**src/rtl/display_scan_receiver.sv**
```systemverilog
// rtl/display_scan_receiver.sv - glitch-filtered demux of a scanned 4-digit display bus
// Optional define SCAN_ORDER_CHECK_EN adds the sticky order_error output and scan-order tracking.
module display_scan_receiver #(
    parameter int STABLE_CYCLES = 4,
    parameter int CNT_W         = 4
) (
    input  logic       clock,
    input  logic       reset,
    input  logic [3:0] scan_data,
    input  logic [3:0] scan_select,
    output logic [3:0] data_3,
    output logic [3:0] data_2,
    output logic [3:0] data_1,
    output logic [3:0] data_0,
    output logic [3:0] digit_valid,
    output logic       frame_valid,
    output logic       select_error
`ifdef SCAN_ORDER_CHECK_EN
    ,
    output logic       order_error
`endif
);

    localparam logic [CNT_W-1:0] RUN_MAX = CNT_W'(STABLE_CYCLES);

    logic [7:0]       s1_q, s2_q, s3_q;
    logic [CNT_W-1:0] run_q, run_d;
    logic             armed_q, armed_d;
    logic             change, arm, capture;
    logic [3:0]       cap_sel, cap_nib;
    logic             one_hot, multi_hot;
    logic [3:0]       data_q [4];
    logic [3:0]       digit_valid_q;
    logic [3:0]       mask_q, mask_d;
    logic             frame_q, frame_d;
    logic             select_error_q;

    always_comb begin
        change    = (s2_q != s3_q);
        cap_sel   = s2_q[7:4];
        cap_nib   = s2_q[3:0];
        run_d     = change ? CNT_W'(1) : ((run_q == RUN_MAX) ? run_q : run_q + 1'b1);
        // A change re-arms in the same cycle so STABLE_CYCLES=1 captures immediately.
        arm       = change | armed_q;
        capture   = arm && (run_d == RUN_MAX);
        armed_d   = arm && !capture;
        multi_hot = ((cap_sel & (cap_sel - 4'd1)) != 4'd0);
        one_hot   = (cap_sel != 4'd0) && !multi_hot;
        mask_d    = mask_q;
        frame_d   = 1'b0;
        if (capture && one_hot) begin
            mask_d = mask_q | cap_sel;
            if (mask_d == 4'hF) begin
                frame_d = 1'b1;
                mask_d  = 4'h0;
            end
        end
    end

    always_ff @(posedge clock) begin
        if (reset) begin
            s1_q           <= 8'h00;
            s2_q           <= 8'h00;
            s3_q           <= 8'h00;
            run_q          <= '0;
            armed_q        <= 1'b0;
            digit_valid_q  <= 4'h0;
            mask_q         <= 4'h0;
            frame_q        <= 1'b0;
            select_error_q <= 1'b0;
            for (int i = 0; i < 4; i++) begin
                data_q[i] <= 4'h0;
            end
        end else begin
            s1_q    <= {scan_select, scan_data};
            s2_q    <= s1_q;
            s3_q    <= s2_q;
            run_q   <= run_d;
            armed_q <= armed_d;
            mask_q  <= mask_d;
            frame_q <= frame_d;
            if (capture && multi_hot) begin
                select_error_q <= 1'b1;
            end
            for (int i = 0; i < 4; i++) begin
                if (capture && one_hot && cap_sel[i]) begin
                    data_q[i]        <= cap_nib;
                    digit_valid_q[i] <= 1'b1;
                end
            end
        end
    end

`ifdef SCAN_ORDER_CHECK_EN
    logic [3:0] last_q;
    logic       has_last_q;
    logic       order_error_q;

    always_ff @(posedge clock) begin
        if (reset) begin
            last_q        <= 4'h0;
            has_last_q    <= 1'b0;
            order_error_q <= 1'b0;
        end else if (capture && one_hot) begin
            last_q     <= cap_sel;
            has_last_q <= 1'b1;
            if (has_last_q && (cap_sel != {last_q[2:0], last_q[3]})) begin
                order_error_q <= 1'b1;
            end
        end
    end

    assign order_error = order_error_q;
`endif

    assign data_3       = data_q[3];
    assign data_2       = data_q[2];
    assign data_1       = data_q[1];
    assign data_0       = data_q[0];
    assign digit_valid  = digit_valid_q;
    assign frame_valid  = frame_q;
    assign select_error = select_error_q;

endmodule

```
**config.mk**
```make
export PLATFORM = asap7
export DESIGN_NAME = display_scan_receiver
export DESIGN_NICKNAME = d
export VERILOG_FILES = /design/src/rtl/display_scan_receiver.sv
export SDC_FILE = /design/constraint.sdc
export NUM_CORES = 1
export LEC_CHECK = 0
export BUFFER_PORTS_ARGS = -buffer_cell BUFx2_ASAP7_75t_R
export CORE_ASPECT_RATIO = 0.8
export CORE_MARGIN = 0.75
export CORE_UTILIZATION = 50
export CORNER = WC
export DETAILED_ROUTE_END_ITERATION = 8
export PLACE_DENSITY = 0.8
export SLEW_MARGIN = 20
export SYNTH_ARGS = -nofsm -noshare
export SYNTH_HDL_FRONTEND = slang
export SYNTH_SLANG_ARGS = --single-unit
```
**constraint.sdc**
```tcl
# times in ps, capacitances in fF
create_clock -name clock -period 500 [get_ports clock]
set_clock_uncertainty 20 [all_clocks]
set_input_delay 25 -clock clock [delete_from_list [all_inputs] [get_ports clock]]
set_output_delay 25 -clock clock [all_outputs]
set_load 5 [all_outputs]
```
==> metrics, run 1 <==
run status=complete, no violations; Max Buffers Root-to-Sink=2; Mapped Area=32.5 µm²; Antenna diodes=0; later-pin clock latency in the skew report=85 ps; reg2reg start=s2_q[5]; CTS tree=done; setup TNS=0 ps; leading area contributor after synthesis=DFFHQNx1; final hold vios=0; floorplan die width=10.5 µm; drt initial violations=29; CP max FO=11; remaining antenna violation count=0; R2R Path End=data_q[2][3]; CP endpoint kind=flip-flop; Worst Hold Class=input pin to flip-flop; area grow syn2layout=16.8%; RSZ-0062 raised after global routing=no; Die H=8.71 µm; Netlist cell types=26; Final WS setup=51.6 ps; CP Class=flip-flop to flip-flop; HP Start=reset; Gate power share=10.7%; Core Area=62.9 µm²; ys flop type=DFFHQNx1; MaxCap Viol Count=0; reg2reg setup slack=52 ps; register share of total power=64.2%; top post-synthesis cells by area=DFFHQNx1 49%, NOR2x1 8.9%, OA21x2 5.7%; via/cell ratio=6.12; Min-Delay Endpoint=s2_q[3]; crit share post-route=89.7%; CTS H-tree lvls=2; Core Rows=26; switching share of power=25.0%; DP HPWL=354 µm; Clk pwr share=25.1%; Slowest cell on crit path=DFFHQNx1; CTS-repair resized insts=0; hold depth=3; syn_nets=243; synthesized flop and latch total=55; critical path startpoint category=flip-flop; Cells after Synth=233; # DRC=0; I/O Buffers=31; Leakage=473 nW; Synth top area share=49.4%; Seq/Total Area, Yosys=49.4%; critical path required time=547 ps; Num CTS Buffers=5; Max rail drop VDD=1.31 mV; Async S/R FF share, synth=0%; Final Max Slew Viols=0; Avg Cell Area, Syn=0.139 µm²; setup slack after placement=65.4 ps; P per Cell Area=4340 nW/µm²; io pins=32; min cycle time layout=448 ps; Placed Cells=309; cell chain of the critical path=XNOR2x2 -> AND4x1 -> AND2x2 -> AND4x1 -> OA21x2; most used cell, CP=AND4x1; sink count of the clock tree=55; GRT overflow=0; # nets final=299; Final setup viols=0; Routed WL=494 µm; first-pass GRT wire length=848 µm; initial core utilization=51.6%; clk slew on worst S/H paths=71 ps; via count=2094; Worst slew margin=45.9%; area of the die=91.5 µm²; RePlAce Congestion=0.537; layout cell share with drive strength beyond 1=39.3%; cts hold-fix bufs=25; count leader, synth=DFFHQNx1; Warnings, synthesis=1; worst-margin pin slew=173 ps; Commonest cells post-synth=55 x DFFHQNx1, 33 x NOR2x1, 32 x INVx1, 18 x OA21x2, 13 x OR4x1; fillers=319; CTS root buf=BUFx2; setup bufs post-CTS=0; Pint=0.000123 W; max frequency=2230 MHz; Routed WL per cell=1.44 µm; Worst Path Arrival=496 ps; NetSw=0.0000411 W; largest net degree at the start of global routing=21; worst r2r path cells=5; drt pass-1 iters=3; number of global-route vias before repair=1964; Layout Cells excl Fill=342; Total GRT Usage=7.02%; Worst path max stage delay=123 ps
routing by layer:
layer  GRT usage (%)  vias up  wire length, µm
M1                 -      869                -
M2              16.4     1105              205
M3              13.6      102              238
M4              2.44       18               41
M5              1.63        0                9
M6                 0        0                0
M7                 0        -                0
worst max path at each step:
stage	end	slack (ps)	cells past startpoint	from
after floorplan	data_q[1][0]	67	6	s2_q[5]
after global placement	data_q[1][0]	74	5	s2_q[5]
after detailed placement	data_q[2][0]	65	5	s2_q[5]
after CTS	data_q[2][0]	53	5	s2_q[5]
after global routing	data_q[1][0]	38	5	s2_q[5]
final	data_q[2][3]	52	5	s2_q[5]
cells in the final DEF (no fill, tap or decap), drive strengths merged:
| master | n |
|---|---|
| AOI21 | 6 |
| XNOR2 | 8 |
| XOR2 | 3 |
| OAI21 | 2 |
| AO21 | 7 |
| AND3 | 5 |
| OR3 | 6 |
| AO22 | 1 |
| BUF | 67 |
| NOR2 | 33 |
| OR4 | 13 |
| OR5 | 1 |
| AND2 | 11 |
| OAI22 | 1 |
| NAND2 | 4 |
| AOI221 | 1 |
| MAJ | 1 |
| DFFHQN | 55 |
| AND4 | 11 |
| OA211 | 1 |
| AO31 | 1 |
| INV | 34 |
| OA21 | 18 |
critical path, delay by kind of cell, from the launching register on:
family / cells / cell delay (ps)
xor+xnor: 1 / 55
compound gates: 1 / 44
simple gates: 3 / 186
flops: 1 / 123
metrics by stage:
stage / utilization (%) / cell area [µm²] / power [W] / hold slack [ps]
2_1_floorplan: - / 32.5 / 0.000124 / 14.6
3_3_place_gp: 56.4 / 35.5 / 0.000125 / 40.2
3_5_place_dp: 56.4 / 35.5 / 0.000125 / 40.5
4_1_cts: 60.3 / 37.9 / 0.000165 / 2.02
5_1_grt: 60.3 / 37.9 / 0.000170 / 1.17
6_report: 60.3 / 37.9 / 0.000165 / 3.93
flip-flops by register name, summed over array words and instances, names as in the netlist:
register,cells
armed_q,1
frame_valid,1
s1_q,8
mask_q,4
run_q,4
s3_q,8
digit_valid,4
select_error,1
s2_q,8
data_q,16
power groups by stage:
stage	clock network (W)	logic (W)	registers [W]
finish	0.0000413	0.0000177	0.000106
global route	0.0000451	0.0000187	0.000106
CTS	0.0000417	0.0000176	0.000106
detailed placement	0	0.0000151	0.000110
global placement	0	0.0000149	0.000110
floorplan	0	0.0000144	0.000110
logic make-up after synthesis:
kind of cell	count (synthesis)	synth area share, %
AO/OA/AOI/OAI	38	13.2
XOR/XNOR	11	5.53
adder cells (fa/ha/maj)	1	0.404
buffers and inverters	44	7.68
flip-flops	55	49.4
AND/OR/NAND/NOR	84	23.8
area by class of cell:
cell class              instances  area, µm²  area share [%]
flip-flops and latches         55       16.0            42.3
repair buffers                 61       4.46            11.8
clock buffers                   6      0.437            1.15
clock inverters                 2      0.146           0.384
inverters                      32       1.40            3.69
well taps                      52       1.52            4.00
multi-input cells             134       13.9            36.7
Note: power is estimated with default switching activity, not from simulation.
==> run 2: changes to the inputs <==
BUFFER_PORTS_ARGS = -buffer_cell BUFx4_ASAP7_75t_R   (was -buffer_cell BUFx2_ASAP7_75t_R)
==> run 2 against run 1 <==
Net effect:
- sequential power hardly changed
- worst setup slack got worse by 3.0 ps
- critical endpoint is now data_q[2][1]
- register-to-register slack got worse by 3 ps
- largest cell class unchanged
==> metrics, run 2 (same netlist as run 1, synthesis figures left out) <==
run status=complete, no violations; Leakage=533 nW; remaining antenna violation count=0; GRT overflow=0; Routed WL=498 µm; Antenna diodes=0; crit share post-route=90.3%; area of the die=91.5 µm²; Die H=8.71 µm; CTS tree=done; CTS root buf=BUFx2; Core Area=62.9 µm²; I/O Buffers=31; Routed WL per cell=1.45 µm; via count=2074; Worst slew margin=47.0%; Num CTS Buffers=5; CTS H-tree lvls=2; clk slew on worst S/H paths=78 ps; area grow syn2layout=21.3%; CP max FO=11; Worst Hold Class=input pin to flip-flop; FF+latch area=16.0 µm²; sink count of the clock tree=55; area of the multi-input gates=13.9 µm²; Pint=0.000139 W; cell chain of the critical path=XNOR2x2 -> AND4x1 -> AND2x2 -> AND4x1 -> OA21x2; via/cell ratio=6.03; critical path required time=547 ps; CTS-repair resized insts=0; most common cell after layout, fill and taps aside=DFFHQNx1; worst r2r path cells=5; drt pass-1 iters=3; switching share of power=24.2%; Final Max Slew Viols=0; most frequent cells in the layout=55 x DFFHQNx1, 37 x BUFx2, 33 x NOR2x1, 32 x INVx1, 31 x BUFx4; # DRC=0; drt initial violations=35; later-pin clock latency in the skew report=90 ps; io pins=32; RePlAce Congestion=0.537; reg2reg setup slack=49 ps; Core Rows=26; # nets final=301; min cycle time layout=451 ps; max frequency=2210 MHz; fillers=309; most used cell, CP=AND4x1; hold depth=5; hold slack=20.8 ps; Final WS setup=48.5 ps; NetSw=0.0000445 W; setup slack after placement=66.3 ps; Total GRT Usage=7.00%; crit path buf inv count=0; DP HPWL=346 µm; Gate power share=10.1%; HP Start=scan_data[1]; Clk pwr share=32.5%; layout cell share with drive strength beyond 1=39.7%; number of global-route vias before repair=1970; largest net degree at the start of global routing=20; Max rail drop VDD=1.22 mV; R2R Path End=data_q[2][1]; RSZ-0062 raised after global routing=no; MaxCap Viol Count=0; floorplan die width=10.5 µm; setup TNS=0 ps; Worst path max stage delay=127 ps; Slowest cell on crit path=DFFHQNx1; Max Buffers Root-to-Sink=2; CP top delay family=simple AND/OR/NAND/NOR gates; register bank with the most flops=data_q; max reg flops=16; Core Util, Final=62.6%; final hold vios=0; critical path startpoint category=flip-flop; initial core utilization=51.6%; register share of total power=57.5%; CP endpoint kind=flip-flop; Min-Delay Endpoint=s1_q[1]; first-pass GRT wire length=837 µm; reg2reg start=s2_q[5]; P per Cell Area=4670 nW/µm²; Worst Path Arrival=499 ps; worst-margin pin slew=170 ps; CP Class=flip-flop to flip-flop; Overall Power=0.000184 W; Final setup viols=0
## run 2: cell count changes in the layout (fill, tap and decap cells not counted)
| cell | previous run | this run |
|---|---|---|
| INVx3 | 2 | 0 |
| BUFx2 | 66 | 37 |
| BUFx4 | 0 | 31 |
| INVx5 | 0 | 2 |
| BUFx24 | 0 | 1 |
| BUFx3 | 1 | 0 |
## run 2: worst max path at each step
stage / end / depth (start not counted) / slack [ps] / from
after global routing: data_q[2][1] / 5 / 36 / s2_q[5]
after CTS: data_q[2][1] / 5 / 49 / s2_q[5]
after detailed placement: data_q[1][1] / 5 / 66 / s2_q[5]
after floorplan: data_q[1][0] / 6 / 67 / s2_q[5]
after global placement: data_q[2][1] / 5 / 72 / s2_q[5]
final: data_q[2][1] / 5 / 49 / s2_q[5]
## run 2: through the flow
step	instance area [µm²]	std cells
floorplan	32.5	233
global placement	36.4	309
detailed placement	36.4	309
CTS	39.3	343
global route	39.4	344
finish	39.4	344
## run 2: repair_timing
action	in CTS	in global routing
setup endpoints to repair	0	0
hold buffers	26	1
endpoints found under the hold margin	31	3
setup buffers	0	0
## run 2: routing by layer
metal / wire length [µm] / track usage, % / vias up / part of all wire [%]
M1: - / - / 875 / -
M2: 207 / 15.8 / 1088 / 42
M3: 237 / 13.5 / 93 / 48
M4: 41 / 2.62 / 18 / 8.2
M5: 11 / 2.14 / 0 / 2.2
M6: 0 / 0 / 0 / 0
M7: 0 / 0 / - / 0
## run 2: power by group through the flow
stage	clock (W)	combinational, W	sequential (W)
2_1_floorplan	0	0.0000144	0.000110
3_3_place_gp	0	0.0000156	0.000110
3_5_place_dp	0	0.0000157	0.000110
4_1_cts	0.0000603	0.0000184	0.000106
5_1_grt	0.0000634	0.0000194	0.000106
6_report	0.0000597	0.0000185	0.000106
## run 2: layout make-up
class                           count  area share (%)
Clock buffer                        6            2.04
Clock inverter                      2           0.518
Inverter                           32            3.55
Multi-Input combinational cell    134            35.4
Sequential cell                    55            40.7
Tap cell                           52            3.85
Timing Repair Buffer               63            14.0
## run 2: tightest hold or removal path: stages
cell and delay (ps):
BUFx2 23, BUFx4 37, BUFx2 28, AND2x2 27, BUFx2 27
==> run 3: changes to the inputs <==
CTS_BUF_LIST = BUFx8_ASAP7_75t_R BUFx16f_ASAP7_75t_R   (was unset)
==> run 3 against run 2 <==
Net effect:
- sequential power barely moved
- hold slack worse by 2.6 ps
- routed wire length fell by 0.40%
- largest cell class unchanged
- global-route usage hardly changed
- worst setup slack improved by 15 ps
- final area decreased by 0.85%
- non-clock buffer count is 10 lower
- highest routed layer unchanged
- largest power group unchanged
==> metrics, run 3 (same netlist as run 1, synthesis figures left out) <==
RePlAce Congestion=0.537; CTS root buf=BUFx8; CTS tree=done; critical path required time=533 ps; max reg flops=16; Final setup viols=0; min cycle time layout=436 ps; floorplan die width=10.5 µm; most used cell, CP=AND4x1; most frequent cells in the layout=55 x DFFHQNx1, 33 x NOR2x1, 32 x INVx1, 31 x BUFx4, 22 x BUFx2; Core Area=62.9 µm²; via/cell ratio=6.16; CP top delay family=simple AND/OR/NAND/NOR gates; DP HPWL=346 µm; worst-margin pin slew=168 ps; critical path startpoint category=flip-flop; Total GRT Usage=6.95%; crit share post-route=87.3%; setup slack after placement=66.3 ps; CTS-repair resized insts=0; io pins=32; via count=2057; layout cell share with drive strength beyond 1=37.6%; sink count of the clock tree=55; GRT M4 Usage=2.62%; Core Util, Final=62.0%; grt M2 use=15.5%; clk slew on worst S/H paths=29 ps; Worst Path Arrival=469 ps; Slowest cell on crit path=DFFHQNx1; remaining antenna violation count=0; MaxCap Viol Count=0; CTS H-tree lvls=2; I/O Buffers=31; area grow syn2layout=20.3%; setup TNS=0 ps; first-pass GRT wire length=820 µm; area of the die=91.5 µm²; grt M3 use=13.2%; reg2reg setup slack=64 ps; largest net degree at the start of global routing=26; Worst Hold Class=input pin to flip-flop; Die H=8.71 µm; max frequency=2290 MHz; final hold vios=0; RSZ-0062 raised after global routing=no; Max Buffers Root-to-Sink=2; drt initial violations=17; setup bufs post-CTS=0; GRT overflow=0; Final Max Slew Viols=0; Worst path max stage delay=111 ps; cell chain of the critical path=XNOR2x2 -> AND4x1 -> AND2x2 -> AND4x1 -> OA21x2; Leakage=530 nW; Worst slew margin=47.5%; most common cell after layout, fill and taps aside=DFFHQNx1; Num CTS Buffers=5; crit path buf inv count=0; drt pass-1 iters=2; Core Rows=26; CP endpoint kind=flip-flop; register bank with the most flops=data_q; Antenna diodes=0; initial core utilization=51.6%; run status=complete, no violations; P per Cell Area=5060 nW/µm²; # DRC=0; # nets final=291; CP Class=flip-flop to flip-flop; busiest grt layer=M2; CP max FO=11; Max rail drop VDD=1.38 mV; Final WS setup=63.6 ps; Routed WL per cell=1.49 µm; number of global-route vias before repair=1918; later-pin clock latency in the skew report=71 ps; Routed WL=496 µm
## run 3: cell count changes in the layout (fill, tap and decap cells not counted)
cell	before	now
BUFx16f	0	1
BUFx2	37	22
BUFx24	1	0
BUFx8	0	5
## run 3: power by group
group	leakage, nW	switching, W	total (W)	internal, W
combinational	358	0.00000926	0.0000175	0.00000793
sequential	144	0.00000160	0.000106	0.000104
clock	27.1	0.0000344	0.0000738	0.0000394
## run 3: what timing repair did
item | CTS | global route
hold buffers | 16 | 1
hold endpoints to repair | 16 | 1
setup endpoints to repair | 0 | 0
## run 3: cell type report
type / instances / area [µm²]
inverters: 32 / 1.40
flip-flops and latches: 55 / 16.0
repair buffers: 53 / 4.77
multi-input cells: 134 / 13.9
fillers: 309 / 23.9
well taps: 52 / 1.52
clock inverters: 2 / 0.204
clock buffers: 6 / 1.20
## run 3: layer usage
metal / part of all wire (%) / wire [µm]
M2: 41 / 204
M3: 48 / 237
M4: 8.3 / 41
M5: 2.6 / 13
M6: 0 / 0
M7: 0 / 0
## run 3: stage by stage
stage	power [W]	cells	hold WS, ps	cell area [µm²]
floorplan	0.000124	233	14.6	32.5
global placement	0.000125	309	51.9	36.4
detailed placement	0.000126	309	52.1	36.4
CTS	0.000198	333	0.00590	39.0
global route	0.000202	334	21.5	39.0
finish	0.000197	334	18.2	39.0
## run 3: final timing paths
path	endpoint	startpoint	cells after the start
worst max-delay path	data_q[1][1]	s2_q[4]	5
worst min-delay path	s2_q[6]	reset	3
worst max register to register	data_q[1][1]	s2_q[4]	5
worst min register to register	s2_q[5]	s1_q[5]	1
## run 3: worst reg2reg max path, stage delays in order (launching register included)
cell      delay, ps
DFFHQNx1        111
XNOR2x2          56
AND4x1           51
AND2x2           60
AND4x1           77
OA21x2           44
